===== config.mk =====
export PLATFORM = ihp-sg13g2
export DESIGN_NAME = clock_alarm_ctrl_flat
export DESIGN_NICKNAME = d
export VERILOG_FILES = /design/src/rtl/clock_alarm_ctrl_pkg.sv /design/src/rtl/clock_alarm_ctrl_if.sv /design/src/rtl/clock_alarm_ctrl_tick_edge.sv /design/src/rtl/clock_alarm_ctrl.sv /design/src/flat_wrapper.sv
export SDC_FILE = /design/constraint.sdc
export NUM_CORES = 1
export LEC_CHECK = 0
export BUFFER_PORTS_ARGS = -buffer_cell sg13g2_buf_2
export CAP_MARGIN = 0
export CORE_MARGIN = 20
export CORE_UTILIZATION = 50
export DETAILED_ROUTE_END_ITERATION = 16
export GPL_ROUTABILITY_DRIVEN = 0
export PLACE_DENSITY_LB_ADDON = 0.12
export SLEW_MARGIN = 20
export SYNTH_ARGS = -nofsm -noshare
export SYNTH_HDL_FRONTEND = slang
export SYNTH_SLANG_ARGS = --single-unit
export TNS_END_PERCENT = 50

===== constraint.sdc =====
create_clock -name clk -period 1.4 [get_ports clk]
set_clock_uncertainty 0.15 [all_clocks]
set_input_delay 0.35 -clock clk [delete_from_list [all_inputs] [get_ports clk]]
set_output_delay 0.35 -clock clk [all_outputs]
set_load 0.1 [all_outputs]

===== src/rtl/clock_alarm_ctrl_pkg.sv =====
// Shared types and constants for the alarm controller: state encoding,
// time-of-day field widths and range limits, and an alarm-time range check.
package clock_alarm_ctrl_pkg;

  typedef enum logic [1:0] {
    ST_IDLE    = 2'd0,
    ST_ARMED   = 2'd1,
    ST_RINGING = 2'd2,
    ST_SNOOZE  = 2'd3
  } alm_state_t;

  localparam int HOUR_W = 5;
  localparam int MIN_W  = 6;
  localparam int SEC_W  = 6;

  localparam logic [HOUR_W-1:0] HOUR_MAX = 5'd23;
  localparam logic [MIN_W-1:0]  MIN_MAX  = 6'd59;

  typedef struct packed {
    logic [HOUR_W-1:0] hour;
    logic [MIN_W-1:0]  minute;
  } hhmm_t;

  // True when an hh:mm pair names a real time of day.
  function automatic logic hhmm_valid(input hhmm_t t);
    return (t.hour <= HOUR_MAX) && (t.minute <= MIN_MAX);
  endfunction

endpackage


===== src/rtl/clock_alarm_ctrl_if.sv =====
// Alarm-time programming port: valid/ready write of hh:mm, error pulse for
// out-of-range writes, and read-back of the stored alarm time.
interface clock_alarm_ctrl_if;
  import clock_alarm_ctrl_pkg::*;

  logic              set_valid;
  logic [HOUR_W-1:0] set_hour;
  logic [MIN_W-1:0]  set_min;
  logic              set_ready;
  logic              set_err;
  logic [HOUR_W-1:0] alm_hour;
  logic [MIN_W-1:0]  alm_min;

  modport master (
    output set_valid, set_hour, set_min,
    input  set_ready, set_err, alm_hour, alm_min
  );

  modport slave (
    input  set_valid, set_hour, set_min,
    output set_ready, set_err, alm_hour, alm_min
  );

endinterface


===== src/rtl/clock_alarm_ctrl_tick_edge.sv =====
// One-cycle rising-edge detector for a clk-synchronous divided-clock level.
module clock_alarm_ctrl_tick_edge (
  input  logic clk,
  input  logic x_clr,
  input  logic sig_in,
  output logic tick
);

  logic sig_d;
  logic sig_q;

  // Previous-cycle copy of the level.
  always_comb begin
    sig_d = sig_in;
  end

  // NOTE: sequential state uses non-blocking assignments so every flop samples
  // pre-edge values; reset is high so a level already high after reset does
  // not produce a spurious tick.
  // Delay register for edge detection.
  always_ff @(posedge clk or negedge x_clr) begin
    if (!x_clr) sig_q <= 1'b1;
    else        sig_q <= sig_d;
  end

  assign tick = sig_in & ~sig_q;

endmodule


===== src/rtl/clock_alarm_ctrl.sv =====
// Alarm controller: holds a programmable hh:mm alarm, detects the daily match
// against the running clock, and sequences ringing, snooze and auto-stop while
// driving a beeping buzzer and UI status.
module clock_alarm_ctrl
  import clock_alarm_ctrl_pkg::*;
#(
  parameter int RING_SECS   = 60,
  parameter int SNOOZE_SECS = 300,
  parameter int MAX_SNOOZE  = 3,
  parameter int BEEP_MS     = 500
) (
  input  logic              clk,
  input  logic              x_clr,
  input  logic              D_1ms_clk,
  input  logic              D_1s_clk,
  input  logic [HOUR_W-1:0] clk_1h_count,
  input  logic [MIN_W-1:0]  clk_1m_count,
  input  logic [SEC_W-1:0]  clk_1s_count,
  input  logic              alarm_en,
  input  logic              snooze_req,
  input  logic              stop_req,
  clock_alarm_ctrl_if.slave set_if,
  output logic              alarm_ring,
  output logic              buzz,
  output logic [1:0]        alm_state
);

  localparam int RING_W = $clog2(RING_SECS + 1);
  localparam int SNZ_W  = $clog2(SNOOZE_SECS + 1);
  localparam int SNC_W  = $clog2(MAX_SNOOZE + 2);
  localparam int MS_W   = $clog2(BEEP_MS + 1);

  localparam logic [RING_W-1:0] RING_LOAD = RING_W'(RING_SECS);
  localparam logic [RING_W-1:0] RING_ONE  = RING_W'(1);
  localparam logic [SNZ_W-1:0]  SNZ_LOAD  = SNZ_W'(SNOOZE_SECS);
  localparam logic [SNZ_W-1:0]  SNZ_ONE   = SNZ_W'(1);
  localparam logic [SNC_W-1:0]  SNC_MAX   = SNC_W'(MAX_SNOOZE);
  localparam logic [SNC_W-1:0]  SNC_ONE   = SNC_W'(1);
  localparam logic [MS_W-1:0]   MS_LAST   = MS_W'(BEEP_MS - 1);
  localparam logic [MS_W-1:0]   MS_ONE    = MS_W'(1);

  logic sec_tick;
  logic ms_tick;

  clock_alarm_ctrl_tick_edge u_sec_edge (
    .clk    (clk),
    .x_clr  (x_clr),
    .sig_in (D_1s_clk),
    .tick   (sec_tick)
  );

  clock_alarm_ctrl_tick_edge u_ms_edge (
    .clk    (clk),
    .x_clr  (x_clr),
    .sig_in (D_1ms_clk),
    .tick   (ms_tick)
  );

  alm_state_t        state_q, state_d;
  logic [RING_W-1:0] ring_cnt_q, ring_cnt_d;
  logic [SNZ_W-1:0]  snz_cnt_q, snz_cnt_d;
  logic [SNC_W-1:0]  snooze_cnt_q, snooze_cnt_d;
  logic [MS_W-1:0]   ms_cnt_q, ms_cnt_d;
  logic              buzz_q, buzz_d;
  logic              alarm_ring_q, alarm_ring_d;
  logic              set_err_q, set_err_d;
  hhmm_t             alm_q, alm_d;
  logic              match_q, match_d;

  logic  set_ready;
  logic  match;
  logic  match_rise;
  logic  ring_start;
  hhmm_t wr_time;

  assign set_ready  = (state_q == ST_IDLE) || (state_q == ST_ARMED);
  assign wr_time    = '{hour: set_if.set_hour, minute: set_if.set_min};
  assign match      = (clk_1h_count == alm_q.hour) && (clk_1m_count == alm_q.minute) &&
                      (clk_1s_count == '0);
  assign match_rise = match & ~match_q;

  // Next-state logic: alarm-time writes, FSM sequencing and beep pattern.
  always_comb begin
    // NOTE: every variable gets a default before any branch so no path leaves
    // one unassigned, which would otherwise infer a latch.
    state_d      = state_q;
    ring_cnt_d   = ring_cnt_q;
    snz_cnt_d    = snz_cnt_q;
    snooze_cnt_d = snooze_cnt_q;
    ms_cnt_d     = ms_cnt_q;
    buzz_d       = buzz_q;
    alm_d        = alm_q;
    set_err_d    = 1'b0;
    match_d      = match;
    ring_start   = 1'b0;

    if (set_if.set_valid && set_ready) begin
      if (hhmm_valid(wr_time)) alm_d     = wr_time;
      else                     set_err_d = 1'b1;
    end

    if (!alarm_en) begin
      state_d = ST_IDLE;
    end else begin
      case (state_q)
        ST_IDLE: state_d = ST_ARMED;
        ST_ARMED: begin
          if (match_rise) begin
            state_d      = ST_RINGING;
            ring_cnt_d   = RING_LOAD;
            snooze_cnt_d = '0;
            ring_start   = 1'b1;
          end
        end
        ST_RINGING: begin
          if (stop_req) begin
            state_d = ST_ARMED;
          end else if (snooze_req) begin
            // Out of snoozes: a further request ends this alarm event.
            if (snooze_cnt_q == SNC_MAX) begin
              state_d = ST_ARMED;
            end else begin
              state_d      = ST_SNOOZE;
              snz_cnt_d    = SNZ_LOAD;
              snooze_cnt_d = snooze_cnt_q + SNC_ONE;
            end
          end else if (sec_tick) begin
            if (ring_cnt_q == RING_ONE) state_d    = ST_ARMED;
            else                        ring_cnt_d = ring_cnt_q - RING_ONE;
          end
        end
        ST_SNOOZE: begin
          if (stop_req) begin
            state_d = ST_ARMED;
          end else if (sec_tick) begin
            if (snz_cnt_q == SNZ_ONE) begin
              state_d    = ST_RINGING;
              ring_cnt_d = RING_LOAD;
              ring_start = 1'b1;
            end else begin
              snz_cnt_d = snz_cnt_q - SNZ_ONE;
            end
          end
        end
        default: state_d = ST_IDLE;
      endcase
    end

    // Beep starts on at every ring entry and flips every BEEP_MS ms ticks.
    if (state_d != ST_RINGING) begin
      buzz_d   = 1'b0;
      ms_cnt_d = '0;
    end else if (ring_start) begin
      buzz_d   = 1'b1;
      ms_cnt_d = '0;
    end else if (ms_tick) begin
      if (ms_cnt_q == MS_LAST) begin
        buzz_d   = ~buzz_q;
        ms_cnt_d = '0;
      end else begin
        ms_cnt_d = ms_cnt_q + MS_ONE;
      end
    end

    alarm_ring_d = (state_d == ST_RINGING);
  end

  // State and registered outputs; reset clears any pending alarm activity.
  always_ff @(posedge clk or negedge x_clr) begin
    if (!x_clr) begin
      state_q      <= ST_IDLE;
      ring_cnt_q   <= '0;
      snz_cnt_q    <= '0;
      snooze_cnt_q <= '0;
      ms_cnt_q     <= '0;
      buzz_q       <= 1'b0;
      alarm_ring_q <= 1'b0;
      set_err_q    <= 1'b0;
      alm_q        <= '0;
      match_q      <= 1'b1;
    end else begin
      state_q      <= state_d;
      ring_cnt_q   <= ring_cnt_d;
      snz_cnt_q    <= snz_cnt_d;
      snooze_cnt_q <= snooze_cnt_d;
      ms_cnt_q     <= ms_cnt_d;
      buzz_q       <= buzz_d;
      alarm_ring_q <= alarm_ring_d;
      set_err_q    <= set_err_d;
      alm_q        <= alm_d;
      match_q      <= match_d;
    end
  end

  assign alarm_ring       = alarm_ring_q;
  assign buzz             = buzz_q;
  assign alm_state        = state_q;
  assign set_if.set_ready = set_ready;
  assign set_if.set_err   = set_err_q;
  assign set_if.alm_hour  = alm_q.hour;
  assign set_if.alm_min   = alm_q.minute;

endmodule


===== src/flat_wrapper.sv =====
// flat-port wrapper written by rule: the top's interface ports become plain ports
module clock_alarm_ctrl_flat import clock_alarm_ctrl_pkg::*;
#(
  parameter int RING_SECS   = 60,
  parameter int SNOOZE_SECS = 300,
  parameter int MAX_SNOOZE  = 3,
  parameter int BEEP_MS     = 500
)
  (clk, x_clr, D_1ms_clk, D_1s_clk, clk_1h_count, clk_1m_count, clk_1s_count, alarm_en, snooze_req, stop_req, alarm_ring, buzz, alm_state, set_if_set_valid, set_if_set_hour, set_if_set_min, set_if_set_ready, set_if_set_err, set_if_alm_hour, set_if_alm_min);
  clock_alarm_ctrl_if set_if_i ();
  input  logic clk;
  input  logic x_clr;
  input  logic D_1ms_clk;
  input  logic D_1s_clk;
  input  logic [HOUR_W-1:0] clk_1h_count;
  input  logic [MIN_W-1:0] clk_1m_count;
  input  logic [SEC_W-1:0] clk_1s_count;
  input  logic alarm_en;
  input  logic snooze_req;
  input  logic stop_req;
  output logic alarm_ring;
  output logic buzz;
  output logic [1:0] alm_state;
  input wire logic [$bits(set_if_i.set_valid)-1:0] set_if_set_valid;
  input wire logic [$bits(set_if_i.set_hour)-1:0] set_if_set_hour;
  input wire logic [$bits(set_if_i.set_min)-1:0] set_if_set_min;
  output wire logic [$bits(set_if_i.set_ready)-1:0] set_if_set_ready;
  output wire logic [$bits(set_if_i.set_err)-1:0] set_if_set_err;
  output wire logic [$bits(set_if_i.alm_hour)-1:0] set_if_alm_hour;
  output wire logic [$bits(set_if_i.alm_min)-1:0] set_if_alm_min;
  assign set_if_i.set_valid = set_if_set_valid;
  assign set_if_i.set_hour = set_if_set_hour;
  assign set_if_i.set_min = set_if_set_min;
  assign set_if_set_ready = set_if_i.set_ready;
  assign set_if_set_err = set_if_i.set_err;
  assign set_if_alm_hour = set_if_i.alm_hour;
  assign set_if_alm_min = set_if_i.alm_min;
  clock_alarm_ctrl #(.RING_SECS(RING_SECS), .SNOOZE_SECS(SNOOZE_SECS), .MAX_SNOOZE(MAX_SNOOZE), .BEEP_MS(BEEP_MS)) u_core (.clk(clk), .x_clr(x_clr), .D_1ms_clk(D_1ms_clk), .D_1s_clk(D_1s_clk), .clk_1h_count(clk_1h_count), .clk_1m_count(clk_1m_count), .clk_1s_count(clk_1s_count), .alarm_en(alarm_en), .snooze_req(snooze_req), .stop_req(stop_req), .set_if(set_if_i), .alarm_ring(alarm_ring), .buzz(buzz), .alm_state(alm_state));
endmodule

# == Word-level counts from Yosys, hierarchy flattened ==
# Index checks and enable logic that the tools add are counted.
# word_totals
register_bits,46
elab_cells,113
input_bits,36
# op_classes
n_reduce_logical,17
addsub,4
n_bitwise,7
eq_ne,22
mux,48
order_cmp,2
# op_table
operator,count
9-bit two-way mux,10
6-bit two-way mux,8
2-bit two-way mux,10
6-bit one-hot mux with 3 select lines,1
9-bit one-hot mux with 2 select lines,1
"2-bit != test, second input constant",8
3-bit two-way mux,4
1-bit two-way mux,11
10-bit AND reduction,1
"9-bit by 1-bit adder with 9-bit output, second input constant",1
"9-bit by 1-bit == test with 1-bit output, second input constant",1
"9-bit == test, second input constant",1
3-bit nonzero test,3
"9-bit by 1-bit subtractor with 9-bit output, second input constant",1
"2-bit by 1-bit != test with 1-bit output, second input constant",4
2-bit one-hot mux with 4 select lines,1
8-bit AND reduction,1
"2-bit == test, second input constant",3
"6-bit by 1-bit == test with 1-bit output, second input constant",1
6-bit == test,1
"6-bit less-or-equal comparator, second input constant",1
6-bit logical NOT,1
3-bit one-hot mux with 2 select lines,1
6-bit AND reduction,1
other kinds (14),24

# == Longest topological paths before layout ==
# Gate-level depths: netlist (run 1).
# logic_depth
depth_word,10
mapped_depth,8
depth_no_buf,6

# == By module ==
# A second synthesis (run 1) with hierarchy kept.
# unflattened
hier_cells,259
area_unflattened_um2,4443.4
# by_module_without_submodules
mod,seq_area_each_um2,area_per_inst_um2,n_inst,cells_each
clock_alarm_ctrl,2155.5,4316.3,1,253
clock_alarm_ctrl_tick_edge,49.0,63.5,2,3

# == Worst setup path after synthesis (run 1) ==
# No wires, ideal clock.
# synth_path
kind,flip-flop to flip-flop
from,register u_core.state_q[1] (netlist: u_core.alm_state[1])
to,register u_core.ring_cnt_q[2]
setup_ns,0.133
t_arrival_ns,1.443
synth_period_minus_slack_ns,1.726
path_stages_with_launch,6
path_slack_ns,-0.326
n_path_buf,1
path_cell_list,dfrbpq_1 inv_1 nand3_1 buf_4 and4_1 a221oi_1
# synth_between
elab_chain_cells,3
# synth_rtl
item,line,text
start: declaration,clock_alarm_ctrl.sv:59,"alm_state_t state_q, state_d;"
start signal: assignment,clock_alarm_ctrl.sv:182,state_q <= state_d;
2-bit == test / 2-bit by 1-bit == test with 1-bit output (equally long branches),clock_alarm_ctrl.sv:105,case (state_q)
2-bit by 1-bit != test with 1-bit output (no source line) (tied with other cells),n/a,
10-bit AND reduction (no source line),n/a,
end signal: assignment,clock_alarm_ctrl.sv:183,ring_cnt_q <= ring_cnt_d;
end: declaration,clock_alarm_ctrl.sv:60,"logic [RING_W-1:0] ring_cnt_q, ring_cnt_d;"
# Parallel ways exist; a longest one is shown, timed or not.
# A chain may end at the register's enable or synchronous reset.

# == Worst setup path after layout (run 1) ==
# layout_path
from,register u_core.snz_cnt_q[3]
to,register u_core.ring_cnt_q[2]
# layout_between
elab_chain_cells,3
# layout_rtl
item,line,text
start: declaration,clock_alarm_ctrl.sv:61,"logic [SNZ_W-1:0] snz_cnt_q, snz_cnt_d;"
start signal: assignment,clock_alarm_ctrl.sv:184,snz_cnt_q <= snz_cnt_d;
9-bit by 1-bit == test with 1-bit output,clock_alarm_ctrl.sv:136,if (snz_cnt_q == SNZ_ONE) begin
2-bit by 1-bit != test with 1-bit output (no source line),n/a,
10-bit AND reduction (no source line),n/a,
# Every way passes these cells.

==> impl_metrics.ini, run 1 <==
[clock_tree]
cts.sinks = 46
cts_buffers = 9
root_buffer = buf_4
clock_path_buffers = 2
clock_latency_ps = 230
clkTransAtPathRegs_ps = 50
cts_tree = done
cts_max_level = 3

[cells_and_area]
num_antenna_cells = 0
stdcell_count = 374
syn_to_final_growth_pct = 25.6
seq_area_um2 = 2280
final_layout_size_suffix_gt1_frac = 0.275
multi_input_area_um2 = 2110
final_net_count = 405
final_area_um2 = 5580
utilization = 0.657
fill_cells = 445

[timing]
hold_ws_ps = 110
period_share = 1.00
drv_fanout = 0
grt_setup_unrepaired = yes
setup_viol = 0
fin_crit_ps = 1400
slew_viol_final = 0
timing_worst_slew_pin_value_ps = 222
worst_slack_ps = 0.475
setup_tns_ps = 0
final_hold_viol_count = 0
max_freq_mhz = 715
relSlewSlack = 0.911

[synthesis]
syn_avg_cell_area_um2 = 17.3
synth_warnings = 1
synth-seq-cells = 46
synth_cells = 257
synth_fp_nets = 293
ys_types = 31
synth-seq-area-share = 0.508
synth_area_um2 = 4440

[pwr]
powerDensity_nw_per_um2 = 537
leakagePower_nw = 211
power_mw = 3.00
ir_drop_mv = 3.99

[grt]
grt_max_degree = 9
grt_pass1_vias = 2226
antenna_found_initial = 0
grt_first_pass_wirelength_um = 13200
track_usage = 0.0665
grt-ovfl-total = 0

[floorplanning]
row_count = 24
die_h_um = 134
dieWidth_um = 134
core_area_um2 = 8490
io_pins = 53
start_util = 0.523
taps = 0
die-area_um2 = 18000

[critical_path]
slowest_delay_ps = 190
crit_start = u_core.snz_cnt_q[3]$_DFFE_PN0P_
endpoint_kind = flip-flop
crit_chain = nor4_2 -> nand4_1 -> buf_2 -> o21ai_1 -> buf_2 -> nand2_2 -> and4_1 -> a221oi_1
cp.required_ps = 1350
cp_common_cell = buf_2
setup.worst_path.start_class = flip-flop
worstPathMaxFanout = 3
cpMaxStageDelayCell = dfrbpq_2
arrival_ps = 1350
r2r_start = u_core.snz_cnt_q[3]$_DFFE_PN0P_
worstRegToRegCells = 8
crit_type = flip-flop to flip-flop

[placed_design]
place_area_um2 = 5340
portBuffers = 52
place_inst = 355
post-dp-hpwl_um = 6690
place_ws_ps = -226

[flow_run]
cap_violations = 0

[route]
routed_wl_um = 8520
vias = 2139
drc = 0
ant_nets = 0
wl_metal2_um = 4480
dr_wl_metal4_um = 127
drt-initial-drc-count = 79
wl_metal3_um = 3910
via_per_inst = 5.72
avgRoutedWirePerCell_um = 22.8
dr.pass1.iters = 4

[hold_path]
hp-start = D_1ms_clk
whs_path_depth = 2
hp-class = input port to flip-flop

[run_status]
outcome = complete, no violations
[what timing repair did]
item	4_1_cts	5_1_grt
setup buffers	1	2
gates resized for setup	4	3
pin swaps	5	12
hold buffers	0	0
endpoints found under the setup margin	9	21
[critical path, delay by kind of cell, from the launching register on]
| kind | cells | cell delay (ps) |
|---|---|---|
| AO/OA/AOI/OAI | 2 | 240 |
| buffers and inverters | 2 | 250 |
| flip-flops | 1 | 190 |
| AND/OR/NAND/NOR | 4 | 430 |
[path summary, 6_finish.rpt]
check / end / slack (ps)
worst max-delay path: u_core.ring_cnt_q[2]$_DFFE_PN0P_ / 0.5
worst min-delay path: u_core.u_ms_edge.sig_q$_DFF_PN1_ / 110
worst max register to register: u_core.ring_cnt_q[2]$_DFFE_PN0P_ / 0.5
worst min register to register: u_core.snooze_cnt_q[2]$_DFFE_PN0P_ / 130
max in group asynchronous: u_core.snz_cnt_q[3]$_DFFE_PN0P_ / 580
min in group asynchronous: u_core.set_if.alm_hour[3]$_DFFE_PN0P_ / 230
[where the power goes]
part	internal (mW)	total [mW]	switching, mW
clock network	0.281	0.582	0.301
logic	0.175	0.481	0.306
registers	1.88	1.93	0.0535
total	2.34	3.00	0.660
[registers in the layout (all words and copies together) (netlist names)]
| register | flops |
|---|---|
| u_core.set_if.alm_hour | 5 |
| u_core.set_if.alm_min | 6 |
| u_core.u_ms_edge.sig_q | 1 |
| u_core.alarm_ring | 1 |
| u_core.ring_cnt_q | 6 |
| u_core.alm_state | 2 |
| u_core.match_q | 1 |
| u_core.snz_cnt_q | 9 |
| u_core.u_sec_edge.sig_q | 1 |
| u_core.snooze_cnt_q | 3 |
| u_core.buzz | 1 |
| u_core.ms_cnt_q | 9 |
| u_core.set_if.set_err | 1 |
[cell usage after synthesis (all sizes together)]
library cell  number  area, um2
a21o               8        102
a221oi             2       29.0
nand4              9       98.0
mux2              14        254
a22oi              1       10.8
nand2b             9       81.6
and3               3       38.1
nor2b             11       99.8
nor3              11        114
nor2              21        152
or3                1       12.7
o21ai             24        218
nand2             19        142
xnor2              4       58.1
buf                5       50.8
a21oi             14        127
and4               5       72.6
xor2              10        145
or4                1       14.5
or2                3       27.2
nand3b             2       25.4
nor4               6       98.0
inv               11       59.9
dfrbpq            46       2250
and2               9       83.5
nand3              8       72.6
[cells in the final DEF (no fill, tap or decap), drive strengths merged]
cell,n
buf,120
a21o,8
nor2,21
or3,1
nand2,19
nand3,8
or4,1
a22oi,1
xor2,10
and3,3
a21oi,14
nor3,11
nor2b,11
and4,5
nor4,6
nand4,9
dfrbpq,46
or2,3
nand2b,9
nand3b,2
and2,9
inv,13
mux2,14
a221oi,2
o21ai,24
xnor2,4
[logic make-up after synthesis]
kind of cell	count (synthesis)	synth area share
simple gates	118	0.255
buf+inv	16	0.0249
flops	46	0.508
mux	14	0.0572
compound gates	49	0.110
xor+xnor	14	0.0458
[final cells by class]
type | count | share of cell area
clock buffers | 14 | 0.0299
flip-flops and latches | 46 | 0.409
repair buffers | 106 | 0.169
inverters | 11 | 0.0111
multi-input cells | 195 | 0.379
clock inverters | 2 | 0.00195
[metal layers]
layer   global-route usage  part of all wire  vias up
Metal5                   0                 0        -
Metal4                   0             0.015        0
Metal3               0.109              0.46       20
Metal2               0.164              0.53      948
Metal1                   -                 -     1171
No activity file was read; power rests on OpenSTA's default activity.
==> inputs of run 2 (changes only) <==
- ABC_AREA: not set -> 1
- CORE_UTILIZATION: 50 -> 51
- REMOVE_ABC_BUFFERS: not set -> 1
- SETUP_SLACK_MARGIN: not set -> 0.15
==> run 2 against run 1 <==
- the flow now finishes with violations (negative setup slack)
- count of clock-buffer cells in the layout fell by 5
- fmax fell by 12%
- worst hold slack got worse by 29 ps
- non-clock buffer count rose by 43
- combinational power rose by 33%
- sequential share of layout area fell by 5.3 points
- routed wire length rose by 10%
- clock power fell by 10%
- global-route usage rose by 0.47 points
==> impl_metrics.ini, run 2 <==
[run_status]
outcome = complete, but fails checks
violations = negative setup slack

[timing]
drv_fanout = 0
max_freq_mhz = 630
final_hold_viol_count = 0
timing_worst_slew_pin_value_ps = 229
fin_crit_ps = 1590
relSlewSlack = 0.909
worst_slack_ps = -188
slew_viol_final = 0
setup_viol = 18
grt_setup_unrepaired = yes
period_share = 1.13

[synthesis]
synthTopCellsByCount = nand2_1 (64), dfrbpq_1 (46), nor2_1 (44)
syn_avg_cell_area_um2 = 14.2
synth_cells = 331
synth_area_um2 = 4710
synth_warnings = 1
yosysTopAreaCell = dfrbpq_1
synth-seq-cells = 46
synthFlopType = dfrbpq_1
synth.most_common_cell = nand2_1
synth-seq-area-share = 0.478
synthTopCellsByArea = dfrbpq_1 (48%), nand2_1 (9.9%), nor2_1 (6.8%), a21oi_1 (4.0%), o21ai_1 (4.0%)
yosysTopAreaCellShare = 0.478
ys_types = 28

[floorplanning]
die-area_um2 = 18500
taps = 0
die_h_um = 136
core_area_um2 = 8670
start_util = 0.544
dieWidth_um = 136
row_count = 24
io_pins = 53

[cells_and_area]
reg_top3 = u_core.ms_cnt_q (9), u_core.snz_cnt_q (9)
syn_to_final_growth_pct = 35.5
stdcell_count = 488
final_area_um2 = 6380
num_antenna_cells = 0
final_cell_mix = buf_1 (80), buf_2 (53), nand2_1 (49), dfrbpq_1 (37), nor2_1 (35)
final_net_count = 524
final_layout_size_suffix_gt1_frac = 0.299
final_common_cell = buf_1

[grt]
grt_pass1_vias = 2533
grt-ovfl-total = 0
grt_first_pass_wirelength_um = 14700
track_usage = 0.0712
antenna_found_initial = 0
grt_max_degree = 9

[critical_path]
worstPathMaxFanout = 4
cp_top_family = simple AND/OR/NAND/NOR gates
slowest_delay_ps = 210
endpoint_kind = flip-flop
crit_type = flip-flop to flip-flop
setup.worst_path.start_class = flip-flop
crit_chain = buf_2 -> xor2_1 -> nor2_1 -> nand3_1 -> nor2_2 -> nand3_1 -> nand2_1 -> nand2_2 -> nor2_2 -> nand2_2 -> buf_1 -> buf_2 -> a221oi_1
cp.required_ps = 1330
cpMaxStageDelayCell = dfrbpq_2
arrival_ps = 1520
worst-path-buf-inv = 3

[pwr]
power_mw = 3.13
power_frac_comb = 0.204
pwr-share-seq = 0.629
powerDensity_nw_per_um2 = 491
p_switching_mw = 0.717
swShare = 0.229
leakagePower_nw = 181
ir_drop_mv = 4.82
internal_power_mw = 2.42
p_clk_frac = 0.167

[placed_design]
place_area_um2 = 5800
place_inst = 460
place_ws_ps = -418
portBuffers = 52
post-dp-hpwl_um = 7310

[route]
drt-initial-drc-count = 135
drc = 0
dr.pass1.iters = 4
vias = 2603
ant_nets = 0
routed_wl_um = 9390
avgRoutedWirePerCell_um = 19.2
via_per_inst = 5.33

[clock_tree]
cts_buffers = 9
cts.sinks = 46
clkTransAtPathRegs_ps = 50
root_buffer = buf_4
clock_path_buffers = 2
clock_latency_ps = 230
cts_max_level = 3
hold_buffers = 0
cts_tree = done

[hold_path]
hp-class = input port to flip-flop

[flow_run]
cap_violations = 0
run 2: cell count changes in the layout (fill, tap and decap cells not counted), sizes merged, moves of 10 or more:
cell,change
nand2,+50
buf,+38
inv,+31
nor2,+28
mux2,-10
run 2: what timing repair did:
item,CTS,global route
setup buffers,8,9
setup endpoints to repair,38,43
pin swaps,22,14
gates resized for setup,35,36
run 2: layout make-up:
type                    instances  area, um2
multi-input cells             240       2340
fillers                       426       2280
flip-flops and latches         46       2270
repair buffers                149       1380
inverters                      42        258
clock buffers                   9        131
clock inverters                 2       10.9
run 2: path summary, 6_finish.rpt:
path	to	slack, ps	start	depth (start not counted)
min reg2reg	u_core.ms_cnt_q[7]$_DFFE_PN0P_	170	u_core.ms_cnt_q[7]$_DFFE_PN0P_	2
max in group asynchronous	u_core.ms_cnt_q[1]$_DFFE_PN0P_	580	x_clr	3
max	u_core.ms_cnt_q[3]$_DFFE_PN0P_	-190	u_core.set_if.alm_hour[2]$_DFFE_PN0P_	13
max reg2reg	u_core.ms_cnt_q[3]$_DFFE_PN0P_	-190	u_core.set_if.alm_hour[2]$_DFFE_PN0P_	13
min	u_core.u_ms_edge.sig_q$_DFF_PN1_	80	D_1ms_clk	2
min in group asynchronous	u_core.snz_cnt_q[2]$_DFFE_PN0P_	210	x_clr	1
run 2: per-stage QoR:
| step | TNS, ps | util | hold WS (ps) |
|---|---|---|---|
| finish | -2570 | 0.737 | 81.6 |
| global route | -5320 | 0.737 | 59.5 |
| CTS | -2070 | 0.708 | 69.9 |
| detailed placement | -7510 | 0.670 | 152 |
| global placement | -6800 | 0.670 | 148 |
| floorplan | -15580 | - | 118 |
run 2: kinds of logic after synthesis:
kind of cell	after synthesis	synth area share
simple gates	175	0.310
xor+xnor	16	0.0493
flops	46	0.478
compound gates	45	0.0889
mux	4	0.0154
buf+inv	45	0.0581
run 2: power groups by stage:
stage | clock network (mW) | registers, mW | logic, mW
5_1_grt | 0.596 | 1.98 | 0.690
6_report | 0.524 | 1.97 | 0.640
2_1_floorplan | 0 | 2.14 | 0.196
3_5_place_dp | 0 | 1.98 | 0.558
4_1_cts | 0.547 | 1.97 | 0.597
3_3_place_gp | 0 | 1.98 | 0.553
run 2: routing by layer:
metal	global-route usage	wire [um]
Metal5	0	0
Metal4	0	194
Metal3	0.105	3860
Metal2	0.190	5340
run 2: worst register-to-register path: stages (launching register included):
cell and delay (ps):
dfrbpq_2 210, buf_2 80, xor2_1 90, nor2_1 70, nand3_1 110, nor2_2 80, nand3_1 110, nand2_1 60
nand2_2 70, nor2_2 70, nand2_2 60, buf_1 80, buf_2 90, a221oi_1 90
==> inputs of run 3 (changes only) <==
- PLACE_DENSITY: not set -> 0.76
- PLACE_DENSITY_LB_ADDON: 0.12 -> not set
- SETUP_SLACK_MARGIN: 0.15 -> not set
==> run 3 against run 2 <==
- the flow still finishes with violations (negative setup slack)
- non-clock buffer count shrank 10
- count of clock-buffer cells in the layout stayed put
- clock power increased by 3%
- routed wire length up 4.9%
- critical path depth fell by 1
- flip-flop and latch count unchanged
- cell area shrank 4.2%
- via count increased by 0.38%
- first-iteration DRC count increased by 19%
- utilization down 3.1 points
- critical endpoint is now u_core.ms_cnt_q[5]$_DFFE_PN0P_
==> impl_metrics.ini, run 3 (synthesized netlist as in run 2, its figures left out) <==
[run_status]
outcome = complete, but fails checks
violations = negative setup slack

[floorplanning]
dieWidth_um = 136
start_util = 0.544
die-area_um2 = 18500
die_h_um = 136
taps = 0
row_count = 24
core_area_um2 = 8670
io_pins = 53

[timing]
fin_crit_ps = 1540
final_hold_viol_count = 0
drv_fanout = 0
timing_worst_slew_pin_value_ps = 241
worst_slack_ps = -142
setup_viol = 16
grt_setup_unrepaired = yes
period_share = 1.10
slew_viol_final = 0
relSlewSlack = 0.904
max_freq_mhz = 648

[pwr]
ir_drop_mv = 9.49
powerDensity_nw_per_um2 = 509
leakagePower_nw = 189

[route]
dr.pass1.iters = 5
routed_wl_um = 9850
wl_metal3_um = 3730
wl_metal2_um = 5810
avgRoutedWirePerCell_um = 20.6
ant_nets = 0
dr_wl_metal4_um = 312
vias = 2613
via_per_inst = 5.47
drc = 0
drt-initial-drc-count = 161

[hold_path]
hp-start = D_1ms_clk
hp-class = input port to flip-flop
whs_path_depth = 2
hold_end = u_core.u_ms_edge.sig_q$_DFF_PN1_

[clock_tree]
cts.sinks = 46
cts_tree = done
clock_path_buffers = 2
clock_latency_ps = 230
cts_max_level = 3
clkTransAtPathRegs_ps = 50
cts_buffers = 9
root_buffer = buf_4
hold_buffers = 0

[cells_and_area]
final_net_count = 514
reg_top3 = u_core.ms_cnt_q (9), u_core.snz_cnt_q (9)
final_common_cell = buf_1
syn_to_final_growth_pct = 29.8
final_cell_mix = buf_1 (73), buf_2 (62), nand2_1 (57), dfrbpq_1 (38), nor2_1 (37)
num_antenna_cells = 0
stdcell_count = 478
final_layout_size_suffix_gt1_frac = 0.266

[grt]
grt_max_degree = 9
grt-ovfl-total = 0
grt_pass1_vias = 2531
track_usage = 0.0751
antenna_found_initial = 0
grt_first_pass_wirelength_um = 15200

[critical_path]
crit_type = flip-flop to flip-flop
worstReg2RegEnd = u_core.ms_cnt_q[5]$_DFFE_PN0P_
cp.required_ps = 1350
reg2reg_slack_ps = -140
endpoint_kind = flip-flop
worstPathMaxFanout = 6
arrival_ps = 1490
r2r_start = u_core.set_if.alm_hour[1]$_DFFE_PN0P_
setup.worst_path.start_class = flip-flop
worstRegToRegCells = 12

[placed_design]
place_ws_ps = -422
place_inst = 462
portBuffers = 52
post-dp-hpwl_um = 7700

[flow_run]
cap_violations = 0
-- run 3: cell count changes in the layout (fill, tap and decap cells not counted), sizes merged --
cell	previous run	this run
buf	158	148
-- run 3: what timing repair did --
item,in CTS,in global routing
endpoints found under the setup margin,19,29
gates cloned,0,0
hold endpoints to repair,0,0
gates resized for setup,22,14
pin swaps,6,16
setup buffers,5,1
-- run 3: cell type report --
class	count	area, um2
repair buffers	139	1170
multi-input cells	240	2280
clock inverters	2	10.9
fillers	445	2550
clock buffers	9	131
flip-flops and latches	46	2270
inverters	42	256
-- run 3: worst max-delay path by stage --
stage / start / to / slack (ps) / cells past startpoint
2_1_floorplan: u_core.alm_state[1]$_DFF_PN0_ / u_core.snooze_cnt_q[0]$_DFFE_PN0P_ / -650 / 9
3_3_place_gp: clk_1s_count[0] / u_core.ms_cnt_q[5]$_DFFE_PN0P_ / -390 / 14
3_5_place_dp: clk_1s_count[3] / u_core.ms_cnt_q[5]$_DFFE_PN0P_ / -420 / 14
4_1_cts: u_core.set_if.alm_min[1]$_DFFE_PN0P_ / u_core.ms_cnt_q[5]$_DFFE_PN0P_ / -150 / 12
5_1_grt: u_core.set_if.alm_hour[2]$_DFFE_PN0P_ / u_core.ring_cnt_q[5]$_DFFE_PN0P_ / -280 / 15
6_report: u_core.set_if.alm_hour[1]$_DFFE_PN0P_ / u_core.ms_cnt_q[5]$_DFFE_PN0P_ / -140 / 12
-- run 3: through the flow --
| stage | power, mW | util | cell area, um2 | hold WS [ps] | TNS [ps] |
|---|---|---|---|---|---|
| after floorplan | 2.34 | - | 4690 | 118 | -15580 |
| final | 3.11 | 0.706 | 6120 | 87.0 | -1500 |
| after CTS | 3.11 | 0.701 | 6070 | 79.7 | -1770 |
| after global routing | 3.23 | 0.706 | 6120 | 67.9 | -4320 |
| after global placement | 2.53 | 0.670 | 5810 | 143 | -6610 |
| after detailed placement | 2.55 | 0.670 | 5810 | 149 | -7100 |
-- run 3: report_power, final --
| group | switching, mW | total [mW] | internal [mW] |
|---|---|---|---|
| registers | 0.0557 | 1.97 | 1.92 |
| logic | 0.384 | 0.600 | 0.216 |
| clock network | 0.299 | 0.540 | 0.241 |
| total | 0.738 | 3.11 | 2.37 |
-- run 3: worst max-delay path, stage by stage (launching register included) --
cell and delay (ps):
dfrbpq_2 190, xor2_1 110, nor2_1 90, nand3_1 120, nor2_2 90, nand3_1 110, nand2_1 70, nand2_2 80
nor2_2 70, nand2_2 70, nor2_2 130, nand2_1 80, o21ai_1 50
-- run 3: layer usage --
| metal | up-vias | part of all wire | GRT usage |
|---|---|---|---|
| Metal4 | 0 | 0.032 | 0.00388 |
| Metal2 | 1178 | 0.59 | 0.216 |
| Metal3 | 49 | 0.38 | 0.0962 |
| Metal1 | 1386 | - | - |
| Metal5 | - | 0 | 0 |
